[src/rtl/led_shift_pkg.sv]
// Shared constants and helpers for the four-mode LED shift sequencer.
// Optional build macro used by the top: LED_ACTIVE_LOW_EN (inverts the LED port).
package led_shift_pkg;

  // Pattern mode encodings as seen on the MODE input.
  localparam logic [1:0] MODE_FILL_LSB  = 2'd0;
  localparam logic [1:0] MODE_DRAIN_MSB = 2'd1;
  localparam logic [1:0] MODE_DRAIN_LSB = 2'd2;
  localparam logic [1:0] MODE_FILL_MSB  = 2'd3;

  // Whole-bank pattern constants.
  localparam logic [7:0] LED_ALL_OFF = 8'h00;
  localparam logic [7:0] LED_ALL_ON  = 8'hFF;

  // Fill modes start dark, drain modes start fully lit.
  function automatic logic [7:0] start_pattern(input logic [1:0] mode);
    logic [7:0] pat;
    case (mode)
      MODE_FILL_LSB:  pat = LED_ALL_OFF;
      MODE_DRAIN_MSB: pat = LED_ALL_ON;
      MODE_DRAIN_LSB: pat = LED_ALL_ON;
      MODE_FILL_MSB:  pat = LED_ALL_OFF;
      default:        pat = LED_ALL_OFF;
    endcase
    return pat;
  endfunction

endpackage

[src/rtl/led_step_prescaler.sv]
// Step-rate prescaler: counts clocks while SS is high and flags a tick on the
// last count of each STEP_DIV-long period. The count freezes while SS is low.
module led_step_prescaler #(
  parameter int STEP_DIV = 1
) (
  input  logic Clk,
  input  logic RST,
  input  logic SS,
  output logic tick
);

  localparam int               CNT_W    = $clog2(STEP_DIV + 1);
  localparam logic [CNT_W-1:0] LAST_CNT = CNT_W'(STEP_DIV - 1);

  logic [CNT_W-1:0] cnt_q;
  logic [CNT_W-1:0] cnt_d;

  assign tick = SS && (cnt_q == LAST_CNT);

  // Next count: wrap on the tick, advance while running, otherwise hold.
  always_comb begin
    cnt_d = cnt_q;
    if (tick) begin
      cnt_d = {CNT_W{1'b0}};
    end else if (SS) begin
      cnt_d = cnt_q + CNT_W'(1);
    end else begin
      cnt_d = cnt_q;
    end
  end

  // Prescaler count register, cleared asynchronously by reset.
  always_ff @(posedge Clk or negedge RST) begin
    if (!RST) begin
      cnt_q <= {CNT_W{1'b0}};
    end else begin
      cnt_q <= cnt_d;
    end
  end

endmodule

[src/rtl/led_shift_four_mode.sv]
// Eight-LED pattern sequencer with four fill/drain modes, stepped by a
// prescaled tick. Build macro LED_ACTIVE_LOW_EN drives the LED port inverted
// for active-low boards; sequencing itself is unaffected.
module led_shift_four_mode
  import led_shift_pkg::*;
#(
  parameter int STEP_DIV = 1
) (
  input  logic       Clk,
  input  logic       RST,
  input  logic       SS,
  input  logic [1:0] MODE,
  output logic [7:0] LED
);

`ifdef LED_ACTIVE_LOW_EN
  localparam logic [7:0] LED_POLARITY = 8'hFF;
`else
  localparam logic [7:0] LED_POLARITY = 8'h00;
`endif

  logic       tick_s;
  logic [1:0] mode_q;
  logic [1:0] mode_d;
  logic [7:0] led_q;
  logic [7:0] led_d;
  logic [7:0] led_next_s;

  led_step_prescaler #(
    .STEP_DIV (STEP_DIV)
  ) u_prescaler (
    .Clk  (Clk),
    .RST  (RST),
    .SS   (SS),
    .tick (tick_s)
  );

  // Next pattern within the current mode; each mode wraps in a single step.
  always_comb begin
    led_next_s = led_q;
    case (mode_q)
      MODE_FILL_LSB:  led_next_s = (led_q == LED_ALL_ON)  ? LED_ALL_OFF : {led_q[6:0], 1'b1};
      MODE_DRAIN_MSB: led_next_s = (led_q == LED_ALL_OFF) ? LED_ALL_ON  : {1'b0, led_q[7:1]};
      MODE_DRAIN_LSB: led_next_s = (led_q == LED_ALL_OFF) ? LED_ALL_ON  : {led_q[6:0], 1'b0};
      MODE_FILL_MSB:  led_next_s = (led_q == LED_ALL_ON)  ? LED_ALL_OFF : {1'b1, led_q[7:1]};
      default:        led_next_s = LED_ALL_OFF;
    endcase
  end

  // On a tick a new mode only reloads its start pattern; otherwise advance.
  always_comb begin
    mode_d = mode_q;
    led_d  = led_q;
    if (tick_s) begin
      if (MODE != mode_q) begin
        mode_d = MODE;
        led_d  = start_pattern(MODE);
      end else begin
        led_d  = led_next_s;
      end
    end else begin
      mode_d = mode_q;
      led_d  = led_q;
    end
  end

  // Mode and pattern registers, cleared asynchronously by reset.
  always_ff @(posedge Clk or negedge RST) begin
    if (!RST) begin
      mode_q <= MODE_FILL_LSB;
      led_q  <= LED_ALL_OFF;
    end else begin
      mode_q <= mode_d;
      led_q  <= led_d;
    end
  end

  // Port polarity is a constant mask on the registered pattern.
  assign LED = led_q ^ LED_POLARITY;

endmodule

[config.mk]
export PLATFORM = asap7
export DESIGN_NAME = led_shift_four_mode
export DESIGN_NICKNAME = d
export VERILOG_FILES = /design/src/rtl/led_shift_pkg.sv /design/src/rtl/led_step_prescaler.sv /design/src/rtl/led_shift_four_mode.sv
export SDC_FILE = /design/constraint.sdc
export NUM_CORES = 1
export LEC_CHECK = 0
export BUFFER_PORTS_ARGS = -buffer_cell BUFx2_ASAP7_75t_R
export CORE_MARGIN = 1.5
export CORE_UTILIZATION = 50
export CORNER = WC
export CTS_BUF_LIST = BUFx16f_ASAP7_75t_R
export DETAILED_ROUTE_END_ITERATION = 7
export PLACE_DENSITY = 0.68
export SLEW_MARGIN = 10
export SYNTH_ARGS = -nofsm -noshare
export SYNTH_HDL_FRONTEND = slang
export SYNTH_SLANG_ARGS = --single-unit
export TNS_END_PERCENT = 100
[constraint.sdc]
# times in ps, capacitances in fF
create_clock -name Clk -period 1150 [get_ports Clk]
set_input_delay 57.5 -clock Clk [delete_from_list [all_inputs] [get_ports Clk]]
set_output_delay 57.5 -clock Clk [all_outputs]
set_load 5 [all_outputs]
==> results.md, run 1 <==
* Drt total wl at 252 um
* Internal power at 31.4 uW
* Cts repair resizes at 0
* Synth Area per Inst at 0.148 um2
* Remaining DRCs at 0
* Routability cong. at 0.490
* CP Class: flip-flop to flip-flop
* Leakage at 141 nW
* Netlist Area Pre-Place at 12.9 um2
* Post-route ant nets at 0
* Detailed Place HPWL at 196 um
* Actual slew at the worst max-slew pin at 159 ps
* Pins Over Slew Limit at 0
* Final Cycle Share at 36.2%
* DR pass1 iterations at 2
* YS warnings at 1
* Setup Viol. Count Final at 0
* Row Count at 18
* Clk network pwr share at 39.1%
* CP arrival at 431 ps
* Total number of vias at 952
* Critical path, cell by cell: XOR2x2, AND2x2, OAI21x1, OA31x2
* Initial core utilization at 52.9%
* IO Pins at 13
* Max_slew headroom at 50.4%
* Register area at 4.17 um2
* Distinct cell type count after synthesis at 25
* Max Cap Viol at 0
* Slowest stage cell, crit path: DFFASRHQNx1
* WL/cell at 1.73 um
* Share of post-route cells with drive strength above 1 at 48.2%
* Seq/Total Area, Yosys at 32.3%
* Worst setup EP type: flip-flop
* Worst slack, placed at 737 ps
* Maximum clock rate at 2400 MHz
* Dpl cells at 142
* Sequential power share at 26.5%
* H-Tree Level Count at 1
* Clk_skew at 1.39 ps
* Final min period at 416 ps
* FF+latch count, synth at 11
* Die Footprint at 65.3 um2
* Multi-input logic area at 7.98 um2
* Vias in the first global route at 870
* IO buf count at 12
* Die Wd at 8.08 um
* Net switching power at 15.3 uW
* Post-route setup TNS at 0 ps
* Status: finished, final reports clean
* WHS at 16.9 ps
* Worst-path fanout max at 12
* Peak VDD IR at 1.55 mV
* Post-CTS setup repair buffer count at 0
* Filler cells at 129
* Final Cell Area at 16.0 um2
* Area grow syn2layout at 24.2%
* Gr usage total at 4.84%
* Worst skew pair latency at 48 ps
* Synth Instances at 87
* Clk sinks at 11
* PwrDens at 2920 mW/mm2
* M3 WL at 114 um
* Fin. Hold Viols at 0
* Hold_buf cts at 0
* Antenna diode count at 0
* Clock buffer depth at 2
* Core Box Area at 24.4 um2
* First-pass GRT wire length at 412 um
* Switching Share at 32.6%
* CP peak stage delay at 148 ps
* Wire length on M4 at 20 um
* Critical Path RT at 1165 ps
* Final std cells w/o fill at 146
* Worst Setup Start Kind: flip-flop
* Setup ws final at 734 ps
* Vias per std cell at 6.52
* Die height at 8.08 um
* Combinational fraction of design power at 34.4%
* M2 WL at 102 um
* Largest net degree at the start of global routing at 13
* Total gr overflow at 0
* Num CTS Buffers at 3
* Clk pin slew, worst setup/hold paths at 11 ps
* Starting DRT DRC Count at 51
* Hold Crit Class: primary input to async pin
* RSZ-0062 raised after global routing: false
* Placed Area at 15.0 um2
* Nets@finish at 116
* CTS root buf: BUFx16f
* CTS tree: done
==> cells by family (layout without fill, tap and decap cells) <==
| group | Yosys count | in the layout | synth area share [%] |
|---|---|---|---|
| compound gates | 37 | 37 | 42.3 |
| xor+xnor | 4 | 4 | 4.97 |
| flops | 11 | 11 | 32.3 |
| buf+inv | 14 | 27 | 5.64 |
| simple gates | 20 | 20 | 14.4 |
| other cells | 1 | 11 | 0.339 |
==> stage by stage <==
stage	total power, mW	utilization, %
floorplan	0.0251	-
global placement	0.0284	61.6
detailed placement	0.0285	61.6
CTS	0.0469	65.7
global route	0.0480	65.7
finish	0.0468	65.7
==> power by group through the flow <==
stage          sequential (mW)  combinational, mW  clock (mW)
2_1_floorplan           0.0115             0.0136           0
3_3_place_gp            0.0124             0.0160           0
3_5_place_dp            0.0125             0.0160           0
4_1_cts                 0.0124             0.0161      0.0184
5_1_grt                 0.0125             0.0167      0.0187
6_report                0.0124             0.0161      0.0183
==> placed cells by master, fill, tap and decap left out, drive strengths merged, types with 5 or more instances in the layout <==
cell,count
OA31,10
TIEHI,11
AOI21,7
AND3,5
DFFASRHQN,11
OA211,7
INV,12
BUF,15
AND2,7
==> flip-flops by register name (all words and copies together) (netlist names) <==
name,cells
LED,8
mode_q,2
u_prescaler.cnt_q,1
==> cell usage after synthesis <==
library cell | instances | area (um2)
AO31x2 | 1 | 0.233
AOI211x1 | 1 | 0.175
XNOR2x2 | 1 | 0.160
AND2x2 | 7 | 0.612
BUFx3 | 2 | 0.175
BUFx2 | 1 | 0.0729
AND4x2 | 1 | 0.117
OR4x2 | 2 | 0.233
OA22x2 | 3 | 0.437
DFFASRHQNx1 | 11 | 4.17
NOR2x1 | 2 | 0.175
AO32x1 | 1 | 0.117
XOR2x2 | 3 | 0.481
AND3x1 | 5 | 0.437
OA211x2 | 7 | 0.816
NAND2x1 | 1 | 0.0875
OA21x2 | 3 | 0.306
OA31x2 | 10 | 2.19
AOI21x1 | 7 | 0.816
OAI21x1 | 1 | 0.117
OR4x1 | 1 | 0.102
AO21x1 | 3 | 0.262
AND4x1 | 1 | 0.102
TIEHIx1 | 1 | 0.0437
INVx1 | 11 | 0.481
==> final timing paths <==
check / start / end / slack (ps) / cells after the start
hold / removal: RST / LED[1] / 17 / 1
setup / recovery: mode_q[0] / LED[5] / 734 / 4
setup reg to reg: mode_q[0] / LED[5] / 734 / 4
max in group asynchronous: RST / LED[5] / 1116 / 1
min in group Clk: SS / u_prescaler.cnt_q / 34 / 2
hold reg to reg: u_prescaler.cnt_q / u_prescaler.cnt_q / 105 / 1
==> critical path: cells and delay by family (launching register included) <==
kind | cells | cell delay, ps
flip-flops | 1 | 148
XOR/XNOR | 1 | 68
AND/OR/NAND/NOR | 1 | 37
AO/OA/AOI/OAI | 2 | 128
==> cell type report <==
| type | instances | area share (%) |
|---|---|---|
| inverter | 11 | 3.00 |
| clock inverter | 1 | 0.273 |
| clock buffer | 3 | 6.00 |
| multi-input combinational | 61 | 49.7 |
| timing repair buffer | 12 | 5.45 |
| tie | 11 | 3.00 |
| tap | 36 | 6.55 |
| sequential | 11 | 26.0 |
==> routing by layer <==
layer  vias up  global-route usage, %  share of wire, %
M7           -                      0                 0
M6           0                      0                 0
M5           0                   3.02               6.0
M4          14                  0.992               7.9
M3          49                   8.48                45
M2         533                   11.3                40
M1         356                      -                 -
Power figures use the tool's default switching activity.
==> inputs of run 2 (changes only) <==
PLACE_DENSITY = 0.71   (was 0.68)
clock period = 330 ps   (was 1150 ps; I/O delays follow)
==> results.md, run 2 (synthesis gave the netlist of run 1 again) <==
* Core Box Area at 24.4 um2
* Combinational fraction of design power at 41.6%
* RSZ-0062 raised after global routing: true
* Slowest stage cell, crit path: DFFASRHQNx1
* Setup crit end: LED[6]
* Clk network pwr share at 36.4%
* Detailed Place HPWL at 215 um
* Maximum clock rate at 2780 MHz
* Setup Viol. Count Final at 8
* Worst skew pair latency at 48 ps
* Leakage at 181 nW
* Worst setup EP type: flip-flop
* IO Pins at 13
* Filler cells at 114
* Share of post-route cells with drive strength above 1 at 60.0%
* IO buf count at 12
* Actual slew at the worst max-slew pin at 75.8 ps
* Violated checks: setup timing
* Critical path, cell by cell: OR4x2, OR4x1, OA211x2, OA31x2
* FF-to-FF Start: LED[1]
* Row Count at 18
* Commonest non-fill, non-tap cells in the layout: 32 x BUFx2, 12 x INVx1, 11 x DFFASRHQNx1, 11 x TIEHIx1, 10 x OA31x2
* WL/cell at 1.67 um
* Critical path origin: LED[1]
* Nets@finish at 141
* Net switching power at 55.8 uW
* Clk pin slew, worst setup/hold paths at 12 ps
* First-pass GRT wire length at 454 um
* CP Class: flip-flop to flip-flop
* Gr usage total at 5.42%
* CTS root buf: BUFx16f
* Max_slew headroom at 76.3%
* Fin util at 75.0%
* Setup ws final at -29.5 ps
* Num CTS Buffers at 3
* Worst r2r path cells at 4
* Worst-path fanout max at 4
* Max FFs per register at 8
* Clk_skew at 1.48 ps
* Final Cycle Share at 109%
* Peak VDD IR at 8.19 mV
* Worst slack, placed at -31.3 ps
* Fin. Hold Viols at 0
* Vias per std cell at 6.26
* Die Footprint at 65.3 um2
* Total gr overflow at 0
* Reg2Reg Setup Slack at -30 ps
* CP arrival at 399 ps
* Starting DRT DRC Count at 26
* Largest net degree at the start of global routing at 12
* Antenna diode count at 0
* Max Cap Viol at 0
* Clock buffer depth at 2
* Vias in the first global route at 989
* Status: complete, but fails checks
* Critical Path RT at 369 ps
* CTS tree: done
* Sequential power share at 22.0%
* Hold Crit Class: primary input to async pin
* Die height at 8.08 um
* Die Wd at 8.08 um
* CP peak stage delay at 100 ps
* Remaining DRCs at 0
* Switching Share at 31.9%
* Final min period at 360 ps
* Post-route ant nets at 0
* Routability cong. at 0.499
* Worst Setup Start Kind: flip-flop
* H-Tree Level Count at 1
* PwrDens at 9550 mW/mm2
* Internal power at 119 uW
* Clk sinks at 11
* Pins Over Slew Limit at 0
* Initial core utilization at 52.9%
* Drt total wl at 285 um
* Area grow syn2layout at 41.6%
* Total number of vias at 1071
* Commonest non-fill, non-tap cell in the layout: BUFx2
* DR pass1 iterations at 4
* RR Endpoint: LED[6]
run 2: metrics by stage:
stage	TNS (ps)	cell area [um2]	power, mW	std cells	hold WS (ps)
final	-213	18.3	0.175	171	20.5
after global routing	-270	18.3	0.180	171	22.4
after CTS	-208	18.1	0.175	170	19.4
after detailed placement	-216	16.7	0.109	161	28.1
after global placement	-193	16.7	0.108	161	27.9
after floorplan	-279	13.6	0.0885	97	-11.7
run 2: critical path, delay by kind of cell, from the launching register on:
family,cells,cell delay [ps]
DFF,1,100
and+or+nand+nor,2,151
AOI/OAI and AO/OA,2,99
run 2: routing by layer:
layer	GRT usage, %	routed length [um]
M2	11.5	104
M3	11.2	144
M4	1.30	23
M5	2.14	12
M6	0	0
M7	0	0
run 2: worst min path at each step:
stage,from,end,cells after the start
after detailed placement,RST,mode_q[0],1
after floorplan,RST,LED[0],0
after global placement,RST,mode_q[0],1
after global routing,RST,u_prescaler.cnt_q,3
final,RST,u_prescaler.cnt_q,3
after CTS,SS,u_prescaler.cnt_q,3
run 2: power by group through the flow:
stage | Sequential (mW) | Clock (mW) | Combinational [mW]
after detailed placement | 0.0393 | 0 | 0.0694
after floorplan | 0.0403 | 0 | 0.0482
final | 0.0384 | 0.0636 | 0.0728
after global routing | 0.0390 | 0.0652 | 0.0757
after CTS | 0.0388 | 0.0641 | 0.0720
after global placement | 0.0390 | 0 | 0.0689
run 2: layout make-up:
| cell class | count | area, um2 | share of cell area [%] |
|---|---|---|---|
| Sequential cell | 11 | 4.17 | 22.8 |
| Multi-Input combinational cell | 61 | 8.22 | 44.9 |
| Tap cell | 36 | 1.05 | 5.74 |
| Timing Repair Buffer | 37 | 2.89 | 15.8 |
| Tie cell | 11 | 0.481 | 2.63 |
| Clock inverter | 1 | 0.0437 | 0.239 |
| Clock buffer | 3 | 0.962 | 5.26 |
| Inverter | 11 | 0.481 | 2.63 |
run 2: what timing repair did:
item / in CTS / in global routing
pin swaps: 1 / 0
gates resized for setup: 1 / 2
hold endpoints to repair: 12 / 0
setup buffers: 2 / 1
hold buffers: 3 / 0
setup endpoints to repair: 8 / 8
==> inputs of run 3 (changes only) <==
PLACE_DENSITY = 0.82   (was 0.71)
==> results.md, run 3 (synthesis gave the netlist of run 1 again) <==
* Status: complete, but fails checks
* Violated checks: setup timing
* Vias in the first global route at 1079
* Max FFs per register at 8
* Final std cells w/o fill at 179
* Register area at 4.17 um2
* Worst Setup Start Kind: flip-flop
* Die height at 8.08 um
* Drt total wl at 336 um
* CP peak stage delay at 96 ps
* Actual slew at the worst max-slew pin at 72.3 ps
* CTS root buf: BUFx16f
* Commonest non-fill, non-tap cells in the layout: 35 x BUFx2, 12 x INVx1, 11 x DFFASRHQNx1, 11 x TIEHIx1, 10 x OA31x2
* Fin. Hold Viols at 0
* Worst setup EP type: flip-flop
* Final Cycle Share at 112%
* Clock buffer depth at 2
* Post-route setup TNS at -239 ps
* Largest net degree at the start of global routing at 12
* Slowest stage cell, crit path: DFFASRHQNx1
* Area grow syn2layout at 47.6%
* Setup Viol. Count Final at 8
* Detailed Place HPWL at 225 um
* Clk sinks at 11
* Leakage at 197 nW
* Clk pin slew, worst setup/hold paths at 11 ps
* Remaining DRCs at 0
* Commonest non-fill, non-tap cell in the layout: BUFx2
* FF-to-FF Start: LED[3]
* Post-route ant nets at 0
* Min-delay src: SS
* Die Footprint at 65.3 um2
* Clk_skew at 1.16 ps
* Routability cong. at 0.480
* Filler cells at 107
* Gr usage total at 6.49%
* CTS tree: done
* Antenna diode count at 0
* Dpl cells at 164
* CP arrival at 407 ps
* Vias per std cell at 6.30
* Max Cap Viol at 0
* DR pass1 iterations at 2
* Max_slew headroom at 77.4%
* Critical path, cell by cell: OR4x2, OR4x1, OA211x2, OA31x2
* Pins Over Slew Limit at 0
* Num CTS Buffers at 3
* Row Count at 18
* Core Box Area at 24.4 um2
* Worst skew pair latency at 48 ps
* CP Class: flip-flop to flip-flop
* Hold Crit Class: primary input to flip-flop
* Multi-input logic area at 8.22 um2
* Worst-path fanout max at 4
* H-Tree Level Count at 1
* RSZ-0062 raised after global routing: true
* Worst path bufs/invs at 0
* Share of post-route cells with drive strength above 1 at 62.2%
* Cell class contributing the biggest share of worst-path delay: simple AND/OR/NAND/NOR gates
* First-pass GRT wire length at 540 um
* Total number of vias at 1128
* Die Wd at 8.08 um
* Maximum clock rate at 2710 MHz
* PwrDens at 9560 mW/mm2
* Setup ws final at -38.7 ps
* Final min period at 369 ps
* IO buf count at 12
* Peak VDD IR at 5.91 mV
* Critical path origin: LED[3]
* IO Pins at 13
* WL/cell at 1.88 um
* Starting DRT DRC Count at 27
* Nets@finish at 149
* Total gr overflow at 0
* Initial core utilization at 52.9%
* Critical Path RT at 369 ps
==> run 3: stage by stage <==
| stage | setup WS [ps] | total power, mW | cell area (um2) | hold slack, ps | util (%) |
|---|---|---|---|---|---|
| final | -38.7 | 0.182 | 19.1 | 16.8 | 78.1 |
| after global routing | -44.9 | 0.187 | 19.1 | 18.4 | 78.1 |
| after CTS | -28.8 | 0.179 | 18.8 | 16.3 | 77.1 |
| after detailed placement | -33.5 | 0.109 | 16.9 | 26.2 | 69.2 |
| after global placement | -28.9 | 0.108 | 16.9 | 25.8 | 69.2 |
| after floorplan | -46.3 | 0.0885 | 13.6 | -11.7 | - |
==> run 3: repair_timing <==
| action | CTS | global route |
|---|---|---|
| endpoints found under the setup margin | 8 | 8 |
| hold endpoints to repair | 12 | 0 |
| gates resized for setup | 6 | 2 |
| pin swaps | 4 | 10 |
| setup buffers | 5 | 3 |
| hold buffers | 3 | 0 |
==> run 3: path summary, 6_finish.rpt <==
| kind | end | slack [ps] | cells after the start |
|---|---|---|---|
| worst max-delay path | LED[4] | -39 | 4 |
| worst max register to register | LED[4] | -39 | 4 |
| worst min register to register | u_prescaler.cnt_q | 134 | 2 |
| min in group asynchronous | LED[7] | 21 | 3 |
| worst min-delay path | u_prescaler.cnt_q | 17 | 3 |
| max in group asynchronous | mode_q[1] | 290 | 3 |
==> run 3: area by class of cell <==
| cell class | instances | share of cell area [%] |
|---|---|---|
| Clock buffer | 3 | 5.05 |
| Timing Repair Buffer | 45 | 19.2 |
| Clock inverter | 1 | 0.229 |
| Tap cell | 36 | 5.50 |
| Multi-Input combinational cell | 61 | 43.1 |
| Inverter | 11 | 2.52 |
| Sequential cell | 11 | 21.9 |
| Tie cell | 11 | 2.52 |
==> run 3: report_power, final <==
part | total, mW | internal [mW] | switching, mW
combinational | 0.0809 | 0.0397 | 0.0411
sequential | 0.0383 | 0.0340 | 0.00431
clock | 0.0631 | 0.0494 | 0.0137
total | 0.182 | 0.123 | 0.0591
==> run 3: worst min-delay path, stage by stage <==
cell,delay (ps)
BUFx2,19
BUFx2,32
NOR2x1,16
==> run 3: layer usage <==
layer | global-route usage, % | wire length [um] | vias up
M5 | 2.52 | 11 | 0
M1 | - | - | 422
M3 | 14.7 | 182 | 85
M6 | 0 | 0 | 0
M2 | 13.0 | 106 | 611
M4 | 0.744 | 35 | 10
M7 | 0 | 0 | -
